--- src/rtl/acc_pkg.sv ---
// acc_pkg: shared helpers for the saturating block accumulator.
//   ch_idx_w(n) : width of a channel index for n channels (minimum 1).
//   acc_max(w)  : largest signed value in w bits, 2^(w-1)-1.
//   acc_min(w)  : smallest signed value in w bits, -2^(w-1).
//   sat_add     : signed add with clamping, returns {overflow, clamped sum}.
// Helpers work on a 64-bit carrier, so accumulator widths must be at most 63 bits.
package acc_pkg;

    function automatic int unsigned ch_idx_w(input int unsigned n);
        return (n > 1) ? $clog2(n) : 1;
    endfunction

    function automatic logic signed [63:0] acc_max(input int unsigned w);
        return (64'sd1 <<< (w - 1)) - 64'sd1;
    endfunction

    function automatic logic signed [63:0] acc_min(input int unsigned w);
        return -(64'sd1 <<< (w - 1));
    endfunction

    // Operands are already sign-extended w-bit values, so the 64-bit sum is exact
    // and an out-of-range result is exactly the w+1-bit "top two bits differ" case.
    function automatic logic [64:0] sat_add(input logic signed [63:0] a,
                                            input logic signed [63:0] b,
                                            input int unsigned        w);
        logic signed [63:0] s;
        s = a + b;
        if (s > acc_max(w)) begin
            return {1'b1, acc_max(w)};
        end else if (s < acc_min(w)) begin
            return {1'b1, acc_min(w)};
        end
        return {1'b0, s};
    endfunction

endpackage

--- src/rtl/sat_adder.sv ---
// sat_adder: combinational ACC_W-bit signed saturating adder.
//   i_a, i_b : signed ACC_W-bit operands
//   o_sum    : clamped sum (never a wrapped value)
//   o_ovf    : high when the true sum was out of range and was clamped
module sat_adder
    import acc_pkg::*;
#(
    parameter int unsigned ACC_W = 16
) (
    input  logic [ACC_W-1:0] i_a,
    input  logic [ACC_W-1:0] i_b,
    output logic [ACC_W-1:0] o_sum,
    output logic             o_ovf
);

    logic signed [63:0] w_a;
    logic signed [63:0] w_b;
    logic        [64:0] w_res;

    assign w_a   = 64'(signed'(i_a));
    assign w_b   = 64'(signed'(i_b));
    assign w_res = sat_add(w_a, w_b, ACC_W);
    assign o_ovf = w_res[64];
    assign o_sum = ACC_W'(w_res);

endmodule

--- src/rtl/sat_block_accumulator.sv ---
// sat_block_accumulator: multi-channel saturating block accumulator.
// Each channel sums BLK_LEN signed samples with immediate saturation, then emits one
// result through a valid/ready output register and restarts.
//   clk, n_rst   : clock, asynchronous active-low reset
//   i_clr        : synchronous clear of all channel state (output side untouched)
//   i_in_valid   : sample present; o_in_ready: sample accepted when both high
//   i_in_ch      : channel index (indices >= NCH are consumed with no effect)
//   i_in_data    : signed IN_W-bit sample
//   o_out_valid  : result held; i_out_ready: downstream accept
//   o_out_ch     : channel of the result; o_out_data: signed block sum
//   o_out_sat    : saturation occurred at least once in that block
//   o_res_bus    : last completed result per channel, channel k at [k*ACC_W +: ACC_W]
module sat_block_accumulator
    import acc_pkg::*;
#(
    parameter int unsigned NCH     = 4,
    parameter int unsigned IN_W    = 16,
    parameter int unsigned ACC_W   = 16,
    parameter int unsigned BLK_LEN = 64
) (
    input  logic                      clk,
    input  logic                      n_rst,
    input  logic                      i_clr,
    input  logic                      i_in_valid,
    output logic                      o_in_ready,
    input  logic [ch_idx_w(NCH)-1:0]  i_in_ch,
    input  logic [IN_W-1:0]           i_in_data,
    output logic                      o_out_valid,
    input  logic                      i_out_ready,
    output logic [ch_idx_w(NCH)-1:0]  o_out_ch,
    output logic [ACC_W-1:0]          o_out_data,
    output logic                      o_out_sat,
    output logic [NCH*ACC_W-1:0]      o_res_bus
);

    localparam int unsigned CH_W  = ch_idx_w(NCH);
    localparam int unsigned CNT_W = $clog2(BLK_LEN);

    // Per-channel state
    logic [ACC_W-1:0] r_acc [NCH];
    logic [CNT_W-1:0] r_cnt [NCH];
    logic [NCH-1:0]   r_sat;
    logic [ACC_W-1:0] r_res [NCH];

    // Output register
    logic             r_out_valid;
    logic [CH_W-1:0]  r_out_ch;
    logic [ACC_W-1:0] r_out_data;
    logic             r_out_sat;

    logic                   w_ch_ok;
    logic                   w_accept;
    logic                   w_upd;
    logic                   w_last;
    logic                   w_ovf;
    logic                   w_sat_now;
    logic [CH_W-1:0]        w_idx;
    logic signed [IN_W-1:0] w_din_s;
    logic [ACC_W-1:0]       w_din;
    logic [ACC_W-1:0]       w_sum;

    // Stalling the whole input while a result waits guarantees a completion never
    // finds the output register occupied.
    assign o_in_ready = ~i_clr & ~(r_out_valid & ~i_out_ready);
    assign w_accept   = i_in_valid & o_in_ready;
    assign w_ch_ok    = 32'(i_in_ch) < NCH;
    assign w_upd      = w_accept & w_ch_ok;
    // Keep the array index in range even for ignored channel numbers.
    assign w_idx      = w_ch_ok ? i_in_ch : '0;

    assign w_din_s    = i_in_data;
    assign w_din      = ACC_W'(w_din_s);

    assign w_last     = (r_cnt[w_idx] == CNT_W'(BLK_LEN - 1));
    assign w_sat_now  = r_sat[w_idx] | w_ovf;

    // Only one channel updates per cycle, so a single adder serves all of them.
    sat_adder #(
        .ACC_W (ACC_W)
    ) u_sat_adder (
        .i_a   (r_acc[w_idx]),
        .i_b   (w_din),
        .o_sum (w_sum),
        .o_ovf (w_ovf)
    );

    always_ff @(posedge clk or negedge n_rst) begin
        if (!n_rst) begin
            for (int k = 0; k < NCH; k++) begin
                r_acc[k] <= '0;
                r_cnt[k] <= '0;
            end
            r_sat <= '0;
        end else if (i_clr) begin
            for (int k = 0; k < NCH; k++) begin
                r_acc[k] <= '0;
                r_cnt[k] <= '0;
            end
            r_sat <= '0;
        end else if (w_upd) begin
            if (w_last) begin
                r_acc[w_idx] <= '0;
                r_cnt[w_idx] <= '0;
                r_sat[w_idx] <= 1'b0;
            end else begin
                r_acc[w_idx] <= w_sum;
                r_cnt[w_idx] <= r_cnt[w_idx] + CNT_W'(1);
                r_sat[w_idx] <= w_sat_now;
            end
        end
    end

    // A completion reloads the register even while a handshake happens in the same
    // cycle; otherwise an accepted result drops valid.
    always_ff @(posedge clk or negedge n_rst) begin
        if (!n_rst) begin
            r_out_valid <= 1'b0;
            r_out_ch    <= '0;
            r_out_data  <= '0;
            r_out_sat   <= 1'b0;
            for (int k = 0; k < NCH; k++) begin
                r_res[k] <= '0;
            end
        end else if (w_upd && w_last) begin
            r_out_valid  <= 1'b1;
            r_out_ch     <= w_idx;
            r_out_data   <= w_sum;
            r_out_sat    <= w_sat_now;
            r_res[w_idx] <= w_sum;
        end else if (i_out_ready) begin
            r_out_valid <= 1'b0;
        end
    end

    assign o_out_valid = r_out_valid;
    assign o_out_ch    = r_out_ch;
    assign o_out_data  = r_out_data;
    assign o_out_sat   = r_out_sat;

    always_comb begin
        o_res_bus = '0;
        for (int k = 0; k < NCH; k++) begin
            o_res_bus[k*ACC_W +: ACC_W] = r_res[k];
        end
    end

endmodule

--- config.mk ---
export PLATFORM = ihp-sg13g2
export DESIGN_NAME = sat_block_accumulator
export DESIGN_NICKNAME = d
export VERILOG_FILES = /design/src/rtl/acc_pkg.sv /design/src/rtl/sat_adder.sv /design/src/rtl/sat_block_accumulator.sv
export SDC_FILE = /design/constraint.sdc
export NUM_CORES = 1
export LEC_CHECK = 0
export ABC_AREA = 1
export BUFFER_PORTS_ARGS = -buffer_cell sg13g2_buf_4
export CAP_MARGIN = 10
export CORE_MARGIN = 22
export CORE_UTILIZATION = 40
export DETAILED_ROUTE_END_ITERATION = 10
export PLACE_DENSITY_LB_ADDON = 0.15
export SLEW_MARGIN = 30
export SYNTH_ARGS = -nofsm -noshare
export SYNTH_HDL_FRONTEND = slang
export SYNTH_SLANG_ARGS = --single-unit
--- constraint.sdc ---
create_clock -name clk -period 7.9 [get_ports clk]
set_input_delay 1.58 -clock clk [delete_from_list [all_inputs] [get_ports clk]]
set_output_delay 1.58 -clock clk [all_outputs]
set_load 0.1 [all_outputs]
--- ihp-sg13g2_excerpts/config.mk ---
# From ihp-sg13g2/config.mk (excerpt)
# A value set with ?= is a default, which the design's own settings replace.
export DONT_USE_CELLS += \
sg13g2_lgcp_1 \
sg13g2_sighold \
sg13g2_slgcp_1 \
sg13g2_dfrbp_2
export IO_PLACER_V ?= Metal2
export IO_PLACER_H ?= Metal3
export CORE_MARGIN ?= 17.5
export PLACE_DENSITY ?= 0.65
export MIN_ROUTING_LAYER    ?= Metal2
export MAX_ROUTING_LAYER    ?= Metal5
--- ihp-sg13g2_excerpts/tech.lef ---
# From ihp-sg13g2/lef/sg13g2_tech.lef (excerpt)
LAYER Metal2
  TYPE ROUTING ;
  DIRECTION VERTICAL ;
  PITCH 0.48 ;
  WIDTH 0.20 ;
END Metal2
LAYER Metal3
  TYPE ROUTING ;
  DIRECTION HORIZONTAL ;
  PITCH 0.42 ;
  WIDTH 0.20 ;
END Metal3
LAYER Metal4
  TYPE ROUTING ;
  DIRECTION VERTICAL ;
  PITCH 0.48 ;
  WIDTH 0.20 ;
END Metal4
LAYER Metal5
  TYPE ROUTING ;
  DIRECTION HORIZONTAL ;
  PITCH 0.42 ;
  WIDTH 0.20 ;
END Metal5
# From ihp-sg13g2/lef/sg13g2_stdcell.lef (excerpt)
SITE CoreSite
  CLASS CORE ;
  SIZE 0.48 BY 3.78 ;
END CoreSite
--- ihp-sg13g2_excerpts/setRC.tcl ---
# From ihp-sg13g2/setRC.tcl (excerpt)
# Resistance in kohm and capacitance in pF, per um of wire. Final timing uses extracted values instead.
set_layer_rc -layer Metal2 -resistance 2.53519E-03 -capacitance 1.69121E-04
set_layer_rc -layer Metal3 -resistance 1.54329E-03 -capacitance 1.82832E-04
set_layer_rc -layer Metal4 -resistance 6.31424E-04 -capacitance 1.66454E-04
set_layer_rc -layer Metal5 -resistance 6.84051E-04 -capacitance 8.57431E-05
set_wire_rc -signal -resistance 2.07259E-03 -capacitance 1.73072E-04
set_wire_rc -clock -resistance 2.48603E-03 -capacitance 1.44812E-04
--- ihp-sg13g2_excerpts/cells.lib ---
/* Excerpt of the cell library that the flow read, with its values unchanged. It holds, for a
   selection of cell families, the type with the most total area after synthesis of run 1. It also
   covers part of the worst setup path after layout of run 1. Some of that path's arcs have their
   delay table, with only the index points near the path's slews and loads. Of an arc's conditions,
   only those that set its delay on the path are kept. Other cells, attributes and tables are
   omitted. */
/* ihp-sg13g2/lib/sg13g2_stdcell_typ_1p20V_25C.lib */
library (sg13g2_stdcell_typ_1p20V_25C) {
  delay_model : table_lookup;
  capacitive_load_unit (1,pf);
  leakage_power_unit : "1pW";
  time_unit : "1ns";
  voltage_unit : "1V";
  nom_temperature : 25;
  nom_voltage : 1.2;
  operating_conditions (sg13g2_stdcell_typ_1p20V_25C) {
    process : 1;
    temperature : 25;
    voltage : 1.2;
  }
  lu_table_template (TIMING_DELAY_7x7ds1) {
    variable_1 : input_net_transition;
    variable_2 : total_output_net_capacitance;
  }
  cell (sg13g2_a22oi_1) {
    area : 10.8486;
    cell_leakage_power : 138.865;
    pin (Y) {
      direction : "output";
      function : "!((A1*A2)+(B1*B2))";
      timing () {
        related_pin : "B2";
        timing_sense : negative_unate;
        timing_type : combinational;
        when : "(A1 * !A2)";
        cell_fall (TIMING_DELAY_7x7ds1) {
          index_1 ("0.174, 0.3294, 0.6408");
          index_2 ("0.001, 0.0234, 0.039");
          values ( \
            "0.0741788, 0.206527, 0.275347", \
            "0.0935818, 0.263053, 0.343488", \
            "0.1207, 0.346919, 0.449692" \
          );
        }
      }
    }
    pin (A1) {
      direction : "input";
      capacitance : 0.00310361;
    }
    pin (A2) {
      direction : "input";
      capacitance : 0.00309569;
    }
    pin (B1) {
      direction : "input";
      capacitance : 0.00303787;
    }
    pin (B2) {
      direction : "input";
      capacitance : 0.00301539;
    }
  }
  cell (sg13g2_buf_1) {
    area : 7.2576;
    pin (X) {
      direction : "output";
      function : "A";
      timing () {
        related_pin : "A";
        timing_sense : positive_unate;
        timing_type : combinational;
        cell_rise (TIMING_DELAY_7x7ds1) {
          index_1 ("0.0186, 0.0966, 0.174, 0.3294");
          index_2 ("0.0234, 0.039, 0.0648");
          values ( \
            "0.115315, 0.158891, 0.230819", \
            "0.149228, 0.192875, 0.26469", \
            "0.170779, 0.214343, 0.286279", \
            "0.202704, 0.246186, 0.317797" \
          );
        }
      }
    }
    pin (A) {
      direction : "input";
      capacitance : 0.00226339;
    }
  }
  cell (sg13g2_dfrbpq_1) {
    area : 48.9888;
    cell_leakage_power : 510.516;
    pin (Q) {
      direction : "output";
      function : "IQ";
    }
    pin (CLK) {
      direction : "input";
      capacitance : 0.00276968;
    }
    pin (D) {
      direction : "input";
      capacitance : 0.00141962;
    }
    pin (RESET_B) {
      direction : "input";
      capacitance : 0.00508666;
    }
    ff (IQ,IQN) {
      clear : "RESET_B'";
      clocked_on : "CLK";
      next_state : "D";
    }
  }
  cell (sg13g2_inv_1) {
    area : 5.4432;
    cell_leakage_power : 63.0032;
    pin (Y) {
      direction : "output";
      function : "!(A)";
    }
    pin (A) {
      direction : "input";
      capacitance : 0.00286745;
    }
  }
  cell (sg13g2_inv_2) {
    area : 7.2576;
    pin (Y) {
      direction : "output";
      function : "!(A)";
      timing () {
        related_pin : "A";
        timing_sense : negative_unate;
        timing_type : combinational;
        cell_rise (TIMING_DELAY_7x7ds1) {
          index_1 ("0.0186, 0.0966, 0.174");
          index_2 ("0.001, 0.0468, 0.078");
          values ( \
            "0.0178818, 0.0843021, 0.127549", \
            "0.0336635, 0.126716, 0.171697", \
            "0.0413265, 0.160105, 0.210484" \
          );
        }
      }
    }
    pin (A) {
      direction : "input";
      capacitance : 0.00567488;
    }
  }
  cell (sg13g2_nand2_1) {
    area : 7.2576;
    cell_leakage_power : 81.2456;
    pin (Y) {
      direction : "output";
      function : "!(A*B)";
      timing () {
        related_pin : "B";
        timing_sense : negative_unate;
        timing_type : combinational;
        cell_fall (TIMING_DELAY_7x7ds1) {
          index_1 ("0.0186, 0.0966, 0.174");
          index_2 ("0.001, 0.0234");
          values ( \
            "0.0350609, 0.128175", \
            "0.0596944, 0.16506", \
            "0.0739712, 0.196359" \
          );
        }
      }
    }
    pin (A) {
      direction : "input";
      capacitance : 0.00288593;
    }
    pin (B) {
      direction : "input";
      capacitance : 0.00297812;
    }
  }
  cell (sg13g2_xor2_1) {
    area : 14.5152;
    pin (X) {
      direction : "output";
      function : "(A^B)";
      timing () {
        related_pin : "B";
        timing_sense : positive_unate;
        timing_type : combinational;
        when : "!A";
        cell_rise (TIMING_DELAY_7x7ds1) {
          index_1 ("0.0186, 0.0966");
          index_2 ("0.001, 0.0234, 0.039");
          values ( \
            "0.0748588, 0.203347, 0.292217", \
            "0.106176, 0.236836, 0.326459" \
          );
        }
      }
    }
    pin (A) {
      direction : "input";
      capacitance : 0.00574527;
    }
    pin (B) {
      direction : "input";
      capacitance : 0.00513561;
    }
  }
}
# Use of the excerpt's cells after synthesis of run 1
[synth_cell_usage]
columns = ["cell", "n", "area_um2"]
rows = [
  ["dfrbpq_1", 176, 8622.0],
  ["nand2_1", 311, 2257.1],
  ["a22oi_1", 74, 802.8],
  ["inv_1", 115, 626.0],
  ["buf_1", 31, 225.0],
  ["xor2_1", 13, 188.7],
  ["inv_2", 6, 43.5],
  ["types not in the excerpt (25)", 442, 4739.2],
  ["total", 1168, 17504.3],
]

# Worst setup path after layout of run 1, arc by arc
# With extracted wires. A load is pins plus wire; the timer also models wire resistance, so a delay can differ from the table's value at that load.
[layout_launch]
path_type = "input -> register"
input_arrival_ns = 1.5800
[layout_arcs]
columns = ["cell", "pins", "edges", "wire_delay_in_ns", "input_transition_ns", "load_cap_pF", "cell_delay_ns", "t_out_ns"]
rows = [
  ["buf_4", "A->X", "rise->rise", 0.0000, 0.0001, 0.0334, 0.0871, 1.6672],
  ["buf_1", "A->X", "rise->rise", 0.0003, 0.0477, 0.0282, 0.1412, 1.8087],
  ["nand2_2", "A->Y", "rise->fall", 0.0002, 0.1207, 0.0451, 0.1755, 1.9845],
  ["inv_2", "A->Y", "fall->rise", 0.0012, 0.1602, 0.0070, 0.0549, 2.0406],
  ["buf_1", "A->X", "rise->rise", 0.0000, 0.0442, 0.0426, 0.1797, 2.2203],
  ["buf_1", "A->X", "rise->rise", 0.0003, 0.1784, 0.0507, 0.2462, 2.4668],
  ["a22oi_1", "B2->Y", "rise->fall", 0.0022, 0.2117, 0.0043, 0.0996, 2.5688],
  ["nand2_1", "B->Y", "fall->rise", 0.0000, 0.0870, 0.0096, 0.0792, 2.6480],
  ["xor2_1", "B->X", "rise->rise", 0.0001, 0.0614, 0.0111, 0.1504, 2.7985],
  ["nand2_1", "B->Y", "rise->fall", 0.0001, 0.1157, 0.0076, 0.0954, 2.8940],
  ["nand2_2", "A->Y", "fall->rise", 0.0001, 0.0843, 0.0134, 0.0594, 2.9534],
  ["nand2_2", "A->Y", "rise->fall", 0.0001, 0.0472, 0.0080, 0.0520, 3.0055],
  ["[... 7 more ...]", "n/a", "n/a", "n/a", "n/a", "n/a", "n/a", "n/a"],
  ["nand3_1", "A->Y", "rise->fall", 0.0001, 0.0329, 0.0122, 0.1177, 3.6012],
  ["nand2_2", "A->Y", "fall->rise", 0.0001, 0.1248, 0.0085, 0.0585, 3.6598],
  ["nand3_1", "A->Y", "rise->fall", 0.0001, 0.0458, 0.0096, 0.1066, 3.7665],
  ["nand2_2", "A->Y", "fall->rise", 0.0001, 0.1034, 0.0179, 0.0737, 3.8403],
  ["nand2_2", "A->Y", "rise->fall", 0.0003, 0.0591, 0.0072, 0.0536, 3.8943],
  ["nand2_2", "A->Y", "fall->rise", 0.0001, 0.0405, 0.0231, 0.0607, 3.9551],
  ["buf_1", "A->X", "rise->rise", 0.0002, 0.0631, 0.0330, 0.1613, 4.1166],
  ["buf_1", "A->X", "rise->rise", 0.0001, 0.1403, 0.0574, 0.2553, 4.3720],
  ["nand2_2", "A->Y", "rise->fall", 0.0019, 0.2382, 0.0063, 0.0859, 4.4598],
  ["nand2_2", "A->Y", "fall->rise", 0.0000, 0.0640, 0.0679, 0.1406, 4.6005],
  ["nor2_2", "B->Y", "rise->fall", 0.0004, 0.1678, 0.0250, 0.1134, 4.7144],
  ["a22oi_1", "B2->Y", "fall->rise", 0.0006, 0.0754, 0.0051, 0.0942, 4.8091],
]
[layout_capture]
arrival_time_ns = 4.8092
t_required_ns = 8.1324
path_slack_ns = 3.3232

==> impl_results.rst, run 1 <==
.. list-table::
   :header-rows: 1

   * - Metric
     - Value
   * - Outcome
     - finished with violations
   * - Violations in the final reports
     - fanout limit
   * - Max Freq
     - 0.218 GHz
   * - Cts bufs inserted
     - just under 50
   * - Violation count after the first detailed-route iteration
     - between 300 and 400
   * - Final period demand of the worst path
     - between 4000 and 5000 ps
   * - Data arrival time of the critical path
     - around 4800 ps
   * - Fraction of final layout cells with drive strength greater than 1
     - about a quarter
   * - Worst Hold End
     - o_out_data[5]
   * - Multi-input combinational cell area
     - between 7000 and 8000 um2
   * - Post-cts hold buffer count
     - 0
   * - R2R depth
     - 28
   * - Starting utilization of the core area
     - 40.3%
   * - Final hold viol count
     - 0
   * - Max-fanout violation count
     - 1
   * - Routability congestion estimate
     - ~0.55
   * - Clock tree from TritonCTS
     - built
   * - # Post-CTS Setup Buffers
     - 0
   * - Number of standard-cell rows in the floorplan
     - 55
   * - Number of buffers between clock root and the deepest sink
     - 3
   * - Syn nets
     - about 1,200
   * - Vias in the first global route
     - roughly 8,300
   * - Cell depth of the worst hold path
     - 2
   * - Overflow left after global routing
     - 0
   * - Number of synthesis warnings
     - 1
   * - Synthesis-stage register bit count
     - 176
   * - Cell Area, Synth
     - 17,500 um2
   * - Cells after Synth
     - about 1,200
   * - Length of the first detailed-routing pass in iterations
     - 4
   * - Dominant cell type by count on the critical path
     - sg13g2_nand2_2
   * - Portion of the clock cycle consumed by the worst path in the final layout
     - 57.9%
   * - Metal4 usage in global routing
     - 0%
   * - Compound-Gate Fraction of Synth Area
     - approximately 9%
   * - Number of antenna violations at the first check in global routing
     - 0
   * - Number of levels in the clock H-tree
     - 5
   * - Type of element capturing the critical path
     - register
   * - Dominant combinational cell family by area after synthesis
     - simple AND/OR/NAND/NOR gates
   * - Number of routed nets with antenna violations
     - 0
   * - Full die area
     - roughly 64,000 um2
   * - Number of sinks on the clock net
     - 176
   * - Final total power
     - between 2 and 2.5 mW
   * - Slowest CP cell
     - sg13g2_buf_1
   * - First-pass GRT wire length
     - 61.2 mm
   * - Post-layout net count
     - between 1,000 and 1,500
   * - Final TNS setup
     - 0 ps
   * - Lkg Pwr
     - 1540 nW
   * - Final setup fails
     - 0
   * - Worst Skew
     - ~7 ps
   * - Largest net degree at the start of global routing
     - 17
   * - Placeable Area
     - roughly 43,000 um2
   * - Global Route Metal3 Usage
     - 13.8%
   * - Source-to-sink clock delay at the later pin of the worst-skew pair
     - 370 ps
   * - R2R Setup Slk
     - 5030 ps
   * - Class of the tightest hold or removal check
     - reg2reg
   * - Global Route Metal2 Usage
     - about a fifth
   * - Reg2Reg Capture Point
     - o_res_bus[43]
   * - Detailed-route vias per instance
     - slightly below 6
   * - Multiplexer share of the synthesized area
     - 2.07%
   * - Synth unique cells
     - 32
   * - Category of the most critical setup path
     - in2reg
   * - Relative slew margins
     - between 80% and 90%
   * - Detailed Place HPWL
     - between 30 and 40 mm
   * - Routed length per placed instance
     - 28.9 um
   * - Critical path launch point type
     - input port
   * - Pwr per Cell Area
     - 110 nW/um2
   * - N_taps
     - 0
   * - Most instantiated flip-flop cell in the synthesis netlist
     - sg13g2_dfrbpq_1
   * - Width of the chip
     - around 250 um
   * - Placed Cells
     - 1,315
   * - Most utilized layer in the global route result
     - Metal2
   * - XOR/XNOR Fraction of Synth Area
     - ~1.7%
   * - Sequential fraction of the synthesis area
     - about 49%
   * - Final WL
     - between 30 and 40 mm
   * - Vertical die dimension
     - between 200 and 300 um
   * - Clock edge transition at the registers on the reported setup and hold paths
     - 30 ps
   * - Diodes inserted
     - 0
   * - Count of filler cells inserted in the layout
     - approximately 2,600
   * - Worst-margin pin slew
     - around 440 ps
   * - Worst path max stage delay
     - approximately 260 ps
   * - Total I/O pin count
     - around 110
   * - FF/Latch Area
     - about 8600 um2
   * - Filler-free cell count of the finished design
     - about 1,400
   * - Relative area change from synthesis to final layout
     - 18.6%
   * - Final count of pins violating max slew
     - 0
   * - Peak fanout along the critical path
     - 8
   * - GR Util All Layers
     - approximately 8.3%
   * - Data required time of the worst path
     - just over 8000 ps
   * - Vias
     - 8,084
   * - Remaining routing DRC violations
     - 0
   * - Post-synthesis simple-gate area fraction
     - approximately 30%
   * - Mean area per synthesized cell
     - around 15 um2
   * - Unrepaired setup endpoints after global routing
     - no
   * - Critical R2R Launch
     - r_acc[48]
   * - Peak ir drop on the vdd network
     - between 4000 and 5000 uV
   * - Port bufs
     - 107
   * - Launch instance of the worst min-delay path
     - o_out_data[5]
   * - Number of max-cap violations
     - 0
   * - Post-cts sizing count
     - 0
   * - CTS root buf
     - sg13g2_buf_8
## Yosys cell counts (3+ instances only)
cell / instances / area [um2]
sg13g2_a21oi_1: 15 / 136
sg13g2_a21oi_2: 6 / 87.1
sg13g2_a221oi_1: 7 / 102
sg13g2_a22oi_1: 74 / 803
sg13g2_and2_1: 10 / 90.7
sg13g2_buf_1: 31 / 225
sg13g2_buf_2: 22 / 200
sg13g2_buf_4: 5 / 72.6
sg13g2_dfrbpq_1: 176 / 8620
sg13g2_inv_1: 115 / 626
sg13g2_inv_2: 6 / 43.5
sg13g2_inv_4: 3 / 32.7
sg13g2_mux2_1: 20 / 363
sg13g2_nand2_1: 311 / 2260
sg13g2_nand2_2: 172 / 1870
sg13g2_nand2b_1: 6 / 54.4
sg13g2_nand3_1: 35 / 318
sg13g2_nand3b_1: 5 / 63.5
sg13g2_nor2_1: 44 / 319
sg13g2_nor2_2: 16 / 174
sg13g2_nor2b_1: 10 / 90.7
sg13g2_nor3_1: 3 / 27.2
sg13g2_o21ai_1: 46 / 417
sg13g2_xnor2_1: 7 / 102
sg13g2_xor2_1: 13 / 189
## registers in the layout (all words and copies together) (netlist names)
signal and cells:
o_out_ch 2, o_out_sat 1, o_res_bus 64, r_acc 64, o_out_valid 1, o_out_data 16
r_cnt 24, r_sat 4
## metal layers
metal / up-vias / wire (um)
Metal3: 116 / 18800
Metal4: 0 / 658
Metal1: 4236 / -
Metal2: 3732 / 20400
Metal5: - / 0
## worst max-delay path: cells and delay by family
kind	cells	cell delay [ps]
AND/OR/NAND/NOR	21	1750
AO/OA/AOI/OAI	2	190
buffers and inverters	7	1130
XOR/XNOR	1	150
## placed cells by master, fill, tap and decap left out, types with 10 or more instances in the layout
cell type,Yosys,routed
sg13g2_dfrbpq_1,176,176
sg13g2_inv_1,115,131
sg13g2_nor2b_1,10,10
sg13g2_nand2_1,311,311
sg13g2_buf_8,2,33
sg13g2_nor2_2,16,16
sg13g2_a21oi_1,15,15
sg13g2_nor2_1,44,44
sg13g2_nand3_1,35,35
sg13g2_buf_16,2,16
sg13g2_o21ai_1,46,46
sg13g2_xor2_1,13,13
sg13g2_a22oi_1,74,74
sg13g2_buf_4,5,107
sg13g2_nand2_2,172,172
sg13g2_mux2_1,20,20
sg13g2_and2_1,10,10
sg13g2_buf_1,31,102
## area by class of cell
cell class,count,share of cell area [%]
Multi-Input combinational cell,805,36.3
Timing Repair Buffer,209,11.0
Inverter,125,3.47
Clock buffer,49,7.25
Sequential cell,176,41.5
Clock inverter,16,0.420
## worst max path at each step
stage / end / depth (start not counted) / slack (ps) / startpoint
3_5_place_dp: r_acc[46] / 33 / 2960 / i_in_ch[0]
2_1_floorplan: o_in_ready / 2 / 3960 / i_clr
3_3_place_gp: r_acc[46] / 29 / 3030 / i_in_ch[0]
5_1_grt: r_acc[12] / 33 / 3010 / i_in_ch[0]
6_report: o_res_bus[43] / 31 / 3320 / i_in_ch[0]
4_1_cts: r_acc[46] / 33 / 3350 / i_in_ch[0]
## where the power goes
group          total [mW]  switching, mW  internal (mW)
Combinational       0.170          0.121         0.0488
Clock               0.912          0.304          0.607
Sequential           1.20         0.0105           1.19
Total                2.29          0.436           1.85
## cells by family after synthesis
| family | after synthesis |
|---|---|
| AOI/OAI and AO/OA | 149 |
| xor gates and xnor gates | 20 |
| buffers and inverters | 187 |
| DFF | 176 |
| muxes | 20 |
| and+or+nand+nor | 616 |
## stage by stage
stage	setup WS (ps)	utilization, %	area (um2)	hold WS (ps)
floorplan	3960	-	17500	277
global placement	3030	44.2	19200	286
detailed placement	2960	44.2	19200	286
CTS	3350	47.8	20800	295
global route	3010	47.8	20800	309
finish	3320	47.8	20800	294
Power figures use the tool's default switching activity.
==> run 2, diff against run 1 <==
clock period = 4.55 ns   (was 7.9 ns; I/O delays follow)
==> impl_results.rst, run 2 (same netlist as run 1, synthesis figures left out) <==
.. list-table::
   :header-rows: 1

   * - Metric
     - Value
   * - Detailed-route vias per instance
     - 5.90 (was 5.86)
   * - Max-fanout violation count
     - 1 (unchanged)
   * - Clock tree from TritonCTS
     - built (unchanged)
   * - R2R depth
     - 25 (was 28)
   * - Pwr per Cell Area
     - 190 nW/um2 (was 110 nW/um2)
   * - Class of the tightest hold or removal check
     - reg2reg (unchanged)
   * - Worst-margin pin slew
     - 517 ps (was 436 ps)
   * - Starting utilization of the core area
     - 40.3% (unchanged)
   * - Final setup fails
     - 0 (unchanged)
   * - Launch instance of the worst min-delay path
     - o_out_data[5] (unchanged)
   * - Port bufs
     - 107 (unchanged)
   * - Type of element capturing the critical path
     - register (unchanged)
   * - Detailed Place HPWL
     - 30.8 mm (was 30.4 mm)
   * - Width of the chip
     - 253 um (unchanged)
   * - Final hold viol count
     - 0 (unchanged)
   * - Dpl cell area
     - 19,300 um2 (was 19,200 um2)
   * - Post-cts sizing count
     - 0 (unchanged)
   * - Violation count after the first detailed-route iteration
     - 339 (was 395)
   * - Vertical die dimension
     - 253 um (unchanged)
   * - Source-to-sink clock delay at the later pin of the worst-skew pair
     - 380 ps (was 370 ps)
   * - # Post-CTS Setup Buffers
     - 0 (unchanged)
   * - Number of sinks on the clock net
     - 176 (unchanged)
   * - Net Switching
     - 752 uW (was 436 uW)
   * - Largest net degree at the start of global routing
     - 17 (unchanged)
   * - Worst Skew
     - 16.3 ps (was 7.15 ps)
   * - Peak fanout along the critical path
     - 8 (unchanged)
   * - Data arrival time of the critical path
     - 3760 ps (was 4810 ps)
   * - R2R Setup Slk
     - 1820 ps (was 5030 ps)
   * - Routed length per placed instance
     - 28.8 um (was 28.9 um)
   * - Cts bufs inserted
     - 49 (unchanged)
   * - Category of the most critical setup path
     - in2reg (unchanged)
   * - Placed Cells
     - 1,327 (was 1,315)
   * - Number of buffers between clock root and the deepest sink
     - 3 (unchanged)
   * - Pint
     - 3.21 mW (was 1.85 mW)
   * - Detail Route Metal3 WL
     - 19.4 mm (was 18.8 mm)
   * - Wire length on Metal2
     - 19.8 mm (was 20.4 mm)
   * - Relative contribution of sequential cells to total power
     - 52.7% (about the same)
   * - Final setup slack of the worst path
     - 1030 ps (was 3320 ps)
   * - Diodes inserted
     - 0 (unchanged)
   * - Violations in the final reports
     - fanout limit (unchanged)
   * - Filler-free cell count of the finished design
     - 1,392 (was 1,380)
   * - Remaining routing DRC violations
     - 0 (unchanged)
   * - Most frequent cells in the layout
     - sg13g2_nand2_1 (311), sg13g2_dfrbpq_1 (176), sg13g2_nand2_2 (172) (unchanged)
   * - Detailed-routed wire length on Metal4
     - 803 um (was 658 um)
   * - Number of routed nets with antenna violations
     - 0 (unchanged)
   * - Relative slew margins
     - 79.4% (was 82.6%)
   * - Multi-input combinational cell area
     - 7530 um2 (unchanged)
   * - First-pass GRT wire length
     - 61.5 mm (was 61.2 mm)
   * - Worst Hold End
     - o_out_data[5] (unchanged)
   * - Worst setup timing slack at the placement stage
     - 703 ps (was 2960 ps)
   * - Final period demand of the worst path
     - between 3000 and 4000 ps
   * - Relative area change from synthesis to final layout
     - 19.1% (was 18.6%)
   * - Max Freq
     - around 0.28 GHz
   * - Post-cts hold buffer count
     - 0 (unchanged)
   * - Fraction of power consumed by the clock network
     - 39.8% (was 39.9%)
   * - CTS root buf
     - sg13g2_buf_8 (unchanged)
   * - Data required time of the worst path
     - 4790 ps (was 8130 ps)
   * - Cell depth of the worst hold path
     - 2 (unchanged)
   * - Portion of total power attributed to combinational logic
     - 7.5% (was 7.4%)
   * - Vias in the first global route
     - 8,550 (was 8,300)
   * - Placeable Area
     - 43,400 um2 (unchanged)
   * - Portion of the clock cycle consumed by the worst path in the final layout
     - 77.4%
   * - Vias
     - 8,211 (was 8,084)
   * - Peak ir drop on the vdd network
     - 6570 uV (was 4510 uV)
   * - Outcome
     - finished with violations (unchanged)
   * - Most common library cell in the layout ignoring fill and taps
     - sg13g2_nand2_1 (unchanged)
   * - Length of the first detailed-routing pass in iterations
     - 4 (unchanged)
   * - Final WL
     - 40.1 mm (was 39.8 mm)
   * - Final TNS setup
     - 0 ps (unchanged)
   * - Clock edge transition at the registers on the reported setup and hold paths
     - 30 ps (about the same)
   * - Number of max-cap violations
     - 0 (unchanged)
   * - Routability congestion estimate
     - 0.554 (was 0.549)
   * - GR Util All Layers
     - 8.33% (was 8.25%)
   * - Count of filler cells inserted in the layout
     - 2,570 (was 2,596)
   * - Post-layout net count
     - 1,401 (was 1,389)
   * - Hold_ws
     - 296 ps (was 294 ps)
   * - FF/Latch Area
     - 8620 um2 (unchanged)
   * - Fraction of final layout cells with drive strength greater than 1
     - 26.4% (was 26.2%)
   * - Full die area
     - 64,100 um2 (unchanged)
   * - Total I/O pin count
     - 108 (unchanged)
   * - DR top layer
     - Metal4 (unchanged)
   * - Unrepaired setup endpoints after global routing
     - no (unchanged)
   * - Number of levels in the clock H-tree
     - 5 (unchanged)
   * - Final Instance Area
     - 20,900 um2 (was 20,800 um2)
   * - Critical R2R Launch
     - r_acc[48] (unchanged)
   * - Reg2Reg Capture Point
     - o_res_bus[26] (was o_res_bus[43])
   * - Number of antenna violations at the first check in global routing
     - 0 (unchanged)
   * - Final count of pins violating max slew
     - 0 (unchanged)
   * - Number of standard-cell rows in the floorplan
     - 55 (unchanged)
   * - Lkg Pwr
     - 1540 nW (about the same)
   * - Switching portion of total power
     - 19.0% (was 19.1%)
   * - Critical path launch point type
     - input port (unchanged)
   * - Overflow left after global routing
     - 0 (unchanged)
   * - N_taps
     - 0 (unchanged)
## run 2: changes by cell type in the layout (fill, tap and decap cells not counted), sizes merged
cell,delta
buf,+12
## run 2: power groups by stage
stage / Clock [mW] / Sequential [mW] / Combinational, mW
after floorplan: 0 / 2.10 / 0.190
after global placement: 0 / 2.11 / 0.297
after detailed placement: 0 / 2.11 / 0.300
after CTS: 1.59 / 2.09 / 0.301
after global routing: 1.67 / 2.09 / 0.332
final: 1.58 / 2.09 / 0.298
## run 2: worst max-delay path by stage
| stage | startpoint | endpoint | slack [ps] | cells past startpoint |
|---|---|---|---|---|
| after floorplan | i_clr | o_res_bus[10] | 1620 | 10 |
| after global placement | i_in_ch[0] | r_acc[24] | 720 | 26 |
| after CTS | i_in_ch[0] | r_acc[61] | 1070 | 26 |
| after global routing | i_in_ch[0] | r_acc[32] | 750 | 27 |
| final | i_in_ch[0] | o_res_bus[26] | 1030 | 24 |
| after detailed placement | i_in_ch[0] | r_acc[61] | 700 | 26 |
## run 2: worst max-delay path, cell delays in order
cell	delay, ps
sg13g2_buf_4	70
sg13g2_buf_1	120
sg13g2_nor2_1	260
sg13g2_buf_1	250
sg13g2_a22oi_1	130
sg13g2_nand3_1	80
sg13g2_xor2_1	170
sg13g2_nand2_2	80
sg13g2_nand3_1	60
sg13g2_nand3_1	120
sg13g2_nand2_2	50
sg13g2_nand3_1	90
sg13g2_nand2_2	60
sg13g2_nand2_2	60
sg13g2_nand2_2	40
sg13g2_nand3_1	130
sg13g2_nand2_2	60
sg13g2_nand3_1	100
sg13g2_nand2_2	70
sg13g2_nand3b_1	230
sg13g2_buf_1	230
sg13g2_nand2_2	190
sg13g2_nor2_2	110
sg13g2_a22oi_1	90
## run 2: layout make-up
type                       instances  share of cell area [%]
multi-input combinational        805                    36.1
inverter                         125                    3.45
clock inverter                    16                   0.418
clock buffer                      49                    7.21
timing repair buffer             221                    11.5
sequential                       176                    41.3
## run 2: per-stage QoR
stage | total power [mW] | utilization [%]
detailed placement | 2.41 | 44.4
global route | 4.09 | 48.1
global placement | 2.41 | 44.4
floorplan | 2.30 | -
CTS | 3.99 | 48.1
finish | 3.97 | 48.1
## run 2: layer usage
metal | up-vias | track usage [%]
Metal5 | - | 0
Metal1 | 4276 | -
Metal3 | 108 | 14.5
Metal2 | 3827 | 19.2
Metal4 | 0 | 0.0745
==> run 3, diff against run 2 <==
clock period = 2.95 ns   (was 4.55 ns; I/O delays follow)
==> impl_results.rst, run 3 (same netlist as run 1, synthesis figures left out) <==
.. list-table::
   :header-rows: 1

   * - Metric
     - Value
   * - Final Instance Area
     - 22,100 um2 (was 20,900 um2)
   * - Max Freq
     - between 0.3 and 0.4 GHz
   * - Number of routed nets with antenna violations
     - 0 (unchanged)
   * - Starting utilization of the core area
     - 40.3% (unchanged)
   * - Most common library cell in the layout ignoring fill and taps
     - sg13g2_nand2_1 (unchanged)
   * - Dpl cell area
     - 20,500 um2 (was 19,300 um2)
   * - Clock tree from TritonCTS
     - built (unchanged)
   * - Relative area change from synthesis to final layout
     - 26.4% (was 19.1%)
   * - Lkg Pwr
     - 1480 nW (was 1540 nW)
   * - FF/Latch Area
     - 8620 um2 (unchanged)
   * - Category of the most critical setup path
     - in2reg (unchanged)
   * - Detailed Place HPWL
     - 31.8 mm (was 30.8 mm)
   * - Violation count after the first detailed-route iteration
     - 363 (was 339)
   * - Fraction of final layout cells with drive strength greater than 1
     - 30.2% (was 26.4%)
   * - Overflow left after global routing
     - 0 (unchanged)
   * - Data arrival time of the critical path
     - 2840 ps (was 3760 ps)
   * - Critical R2R Launch
     - r_acc[0] (was r_acc[48])
   * - # Post-CTS Setup Buffers
     - 0 (unchanged)
   * - Worst-margin pin slew
     - 403 ps (was 517 ps)
   * - Wire length on Metal2
     - 20.8 mm (was 19.8 mm)
   * - Post-cts sizing count
     - 0 (unchanged)
   * - Post-cts hold buffer count
     - 0 (unchanged)
   * - Placed Cells
     - 1,404 (was 1,327)
   * - Portion of the clock cycle consumed by the worst path in the final layout
     - slightly below 90%
   * - First-pass GRT wire length
     - 62.5 mm (was 61.5 mm)
   * - Peak ir drop on the vdd network
     - 7830 uV (was 6570 uV)
   * - Critical path launch point type
     - input port (unchanged)
   * - Hold_ws
     - 293 ps (was 296 ps)
   * - Routability congestion estimate
     - 0.550 (was 0.554)
   * - Launch instance of the worst min-delay path
     - o_out_data[3] (was o_out_data[5])
   * - Width of the chip
     - 253 um (unchanged)
   * - Number of sinks on the clock net
     - 176 (unchanged)
   * - Vias in the first global route
     - 8,700 (was 8,550)
   * - Remaining routing DRC violations
     - 0 (unchanged)
   * - Full die area
     - 64,100 um2 (unchanged)
   * - Unrepaired setup endpoints after global routing
     - no (unchanged)
   * - Class of the tightest hold or removal check
     - reg2reg (unchanged)
   * - Total I/O pin count
     - 108 (unchanged)
   * - Routed length per placed instance
     - 27.6 um (was 28.8 um)
   * - Count of filler cells inserted in the layout
     - 2,541 (was 2,570)
   * - Detailed-routed wire length on Metal4
     - 642 um (was 803 um)
   * - Number of buffers between clock root and the deepest sink
     - 3 (unchanged)
   * - Post-layout net count
     - 1,478 (was 1,401)
   * - Filler-free cell count of the finished design
     - 1,469 (was 1,392)
   * - Length of the first detailed-routing pass in iterations
     - 4 (unchanged)
   * - GR Util All Layers
     - 8.42% (was 8.33%)
   * - Vias
     - 8,391 (was 8,211)
   * - N_taps
     - 0 (unchanged)
   * - CTS root buf
     - sg13g2_buf_8 (unchanged)
   * - Relative slew margins
     - 83.9% (was 79.4%)
   * - Placeable Area
     - 43,400 um2 (unchanged)
   * - Clock edge transition at the registers on the reported setup and hold paths
     - 30 ps (about the same)
   * - Largest net degree at the start of global routing
     - 17 (unchanged)
   * - Vertical die dimension
     - 253 um (unchanged)
   * - Outcome
     - finished with violations (unchanged)
   * - Final hold viol count
     - 0 (unchanged)
   * - Final WL
     - 40.5 mm (was 40.1 mm)
   * - Final TNS setup
     - 0 ps (unchanged)
   * - Worst Skew
     - 8.49 ps (was 16.3 ps)
   * - Multi-input combinational cell area
     - 7530 um2 (unchanged)
   * - Number of levels in the clock H-tree
     - 5 (unchanged)
   * - Violations in the final reports
     - fanout limit (unchanged)
   * - Source-to-sink clock delay at the later pin of the worst-skew pair
     - 370 ps (was 380 ps)
   * - Cts bufs inserted
     - 49 (unchanged)
   * - Detail Route Metal3 WL
     - 19.0 mm (was 19.4 mm)
   * - Number of antenna violations at the first check in global routing
     - 0 (unchanged)
   * - Number of max-cap violations
     - 0 (unchanged)
   * - Final count of pins violating max slew
     - 0 (unchanged)
   * - Critical path startpoint
     - i_in_ch[1] (was i_in_ch[0])
   * - Final total power
     - 6.18 mW (was 3.97 mW)
   * - Data required time of the worst path
     - 3200 ps (was 4790 ps)
   * - Pwr per Cell Area
     - 280 nW/um2 (was 190 nW/um2)
   * - Final period demand of the worst path
     - about 2600 ps
   * - Most frequent cells in the layout
     - sg13g2_nand2_1 (311), sg13g2_dfrbpq_1 (176), sg13g2_nand2_2 (172) (unchanged)
   * - Max-fanout violation count
     - 1 (unchanged)
   * - Port bufs
     - 107 (unchanged)
   * - Diodes inserted
     - 0 (unchanged)
   * - Type of element capturing the critical path
     - register (unchanged)
   * - Slowest CP cell
     - sg13g2_xor2_1 (was sg13g2_nor2_1)
   * - Detailed-route vias per instance
     - 5.71 (was 5.90)
   * - Worst path max stage delay
     - 170 ps (was 260 ps)
   * - Number of standard-cell rows in the floorplan
     - 55 (unchanged)
   * - Final setup fails
     - 0 (unchanged)
   * - Peak fanout along the critical path
     - 8 (unchanged)
==> run 3: changes by cell type in the layout (fill, tap and decap cells not counted) <==
| cell | change |
|---|---|
| sg13g2_buf_16 | +3 |
| sg13g2_buf_8 | +23 |
| sg13g2_buf_4 | +23 |
| sg13g2_buf_1 | +1 |
| sg13g2_buf_2 | +27 |
==> run 3: critical path: cells and delay by family <==
family	cells	cell delay, ps
buffers and inverters	4	470
AOI/OAI and AO/OA	1	80
and+or+nand+nor	20	1530
xor gates and xnor gates	1	170
==> run 3: per-stage QoR <==
step	utilization [%]	worst slack, ps
2_1_floorplan	-	341
3_3_place_gp	47.3	9.76
3_5_place_dp	47.3	-28.2
4_1_cts	51.0	361
5_1_grt	51.0	107
6_report	51.0	358
==> run 3: worst paths after layout <==
check | end | slack [ps] | cells past startpoint
worst max-delay path | r_sat[1] | 360 | 26
worst min-delay path | o_out_data[3] | 290 | 2
worst max register to register | r_sat[1] | 570 | 26
worst min register to register | o_out_data[3] | 290 | 2
max in group asynchronous | r_acc[50] | 1710 | 4
min in group asynchronous | r_acc[61] | 440 | 1
==> run 3: power breakdown <==
part           switching [mW]  internal [mW]
sequential             0.0301           3.20
clock                   0.823           1.63
combinational           0.330          0.177
total                    1.18           5.00
==> run 3: routing by layer <==
metal | vias to the layer above | track usage, % | share of wire (%)
Metal5 | - | 0 | 0
Metal4 | 0 | 0.0609 | 1.6
Metal3 | 96 | 14.2 | 47
Metal2 | 3876 | 20.0 | 51
Metal1 | 4419 | - | -
==> run 3: final cells by class <==
class | count | share of cell area [%]
clock buffer | 49 | 6.80
timing repair buffer | 298 | 16.5
sequential | 176 | 39.0
clock inverter | 16 | 0.394
inverter | 125 | 3.26
multi-input combinational | 805 | 34.0
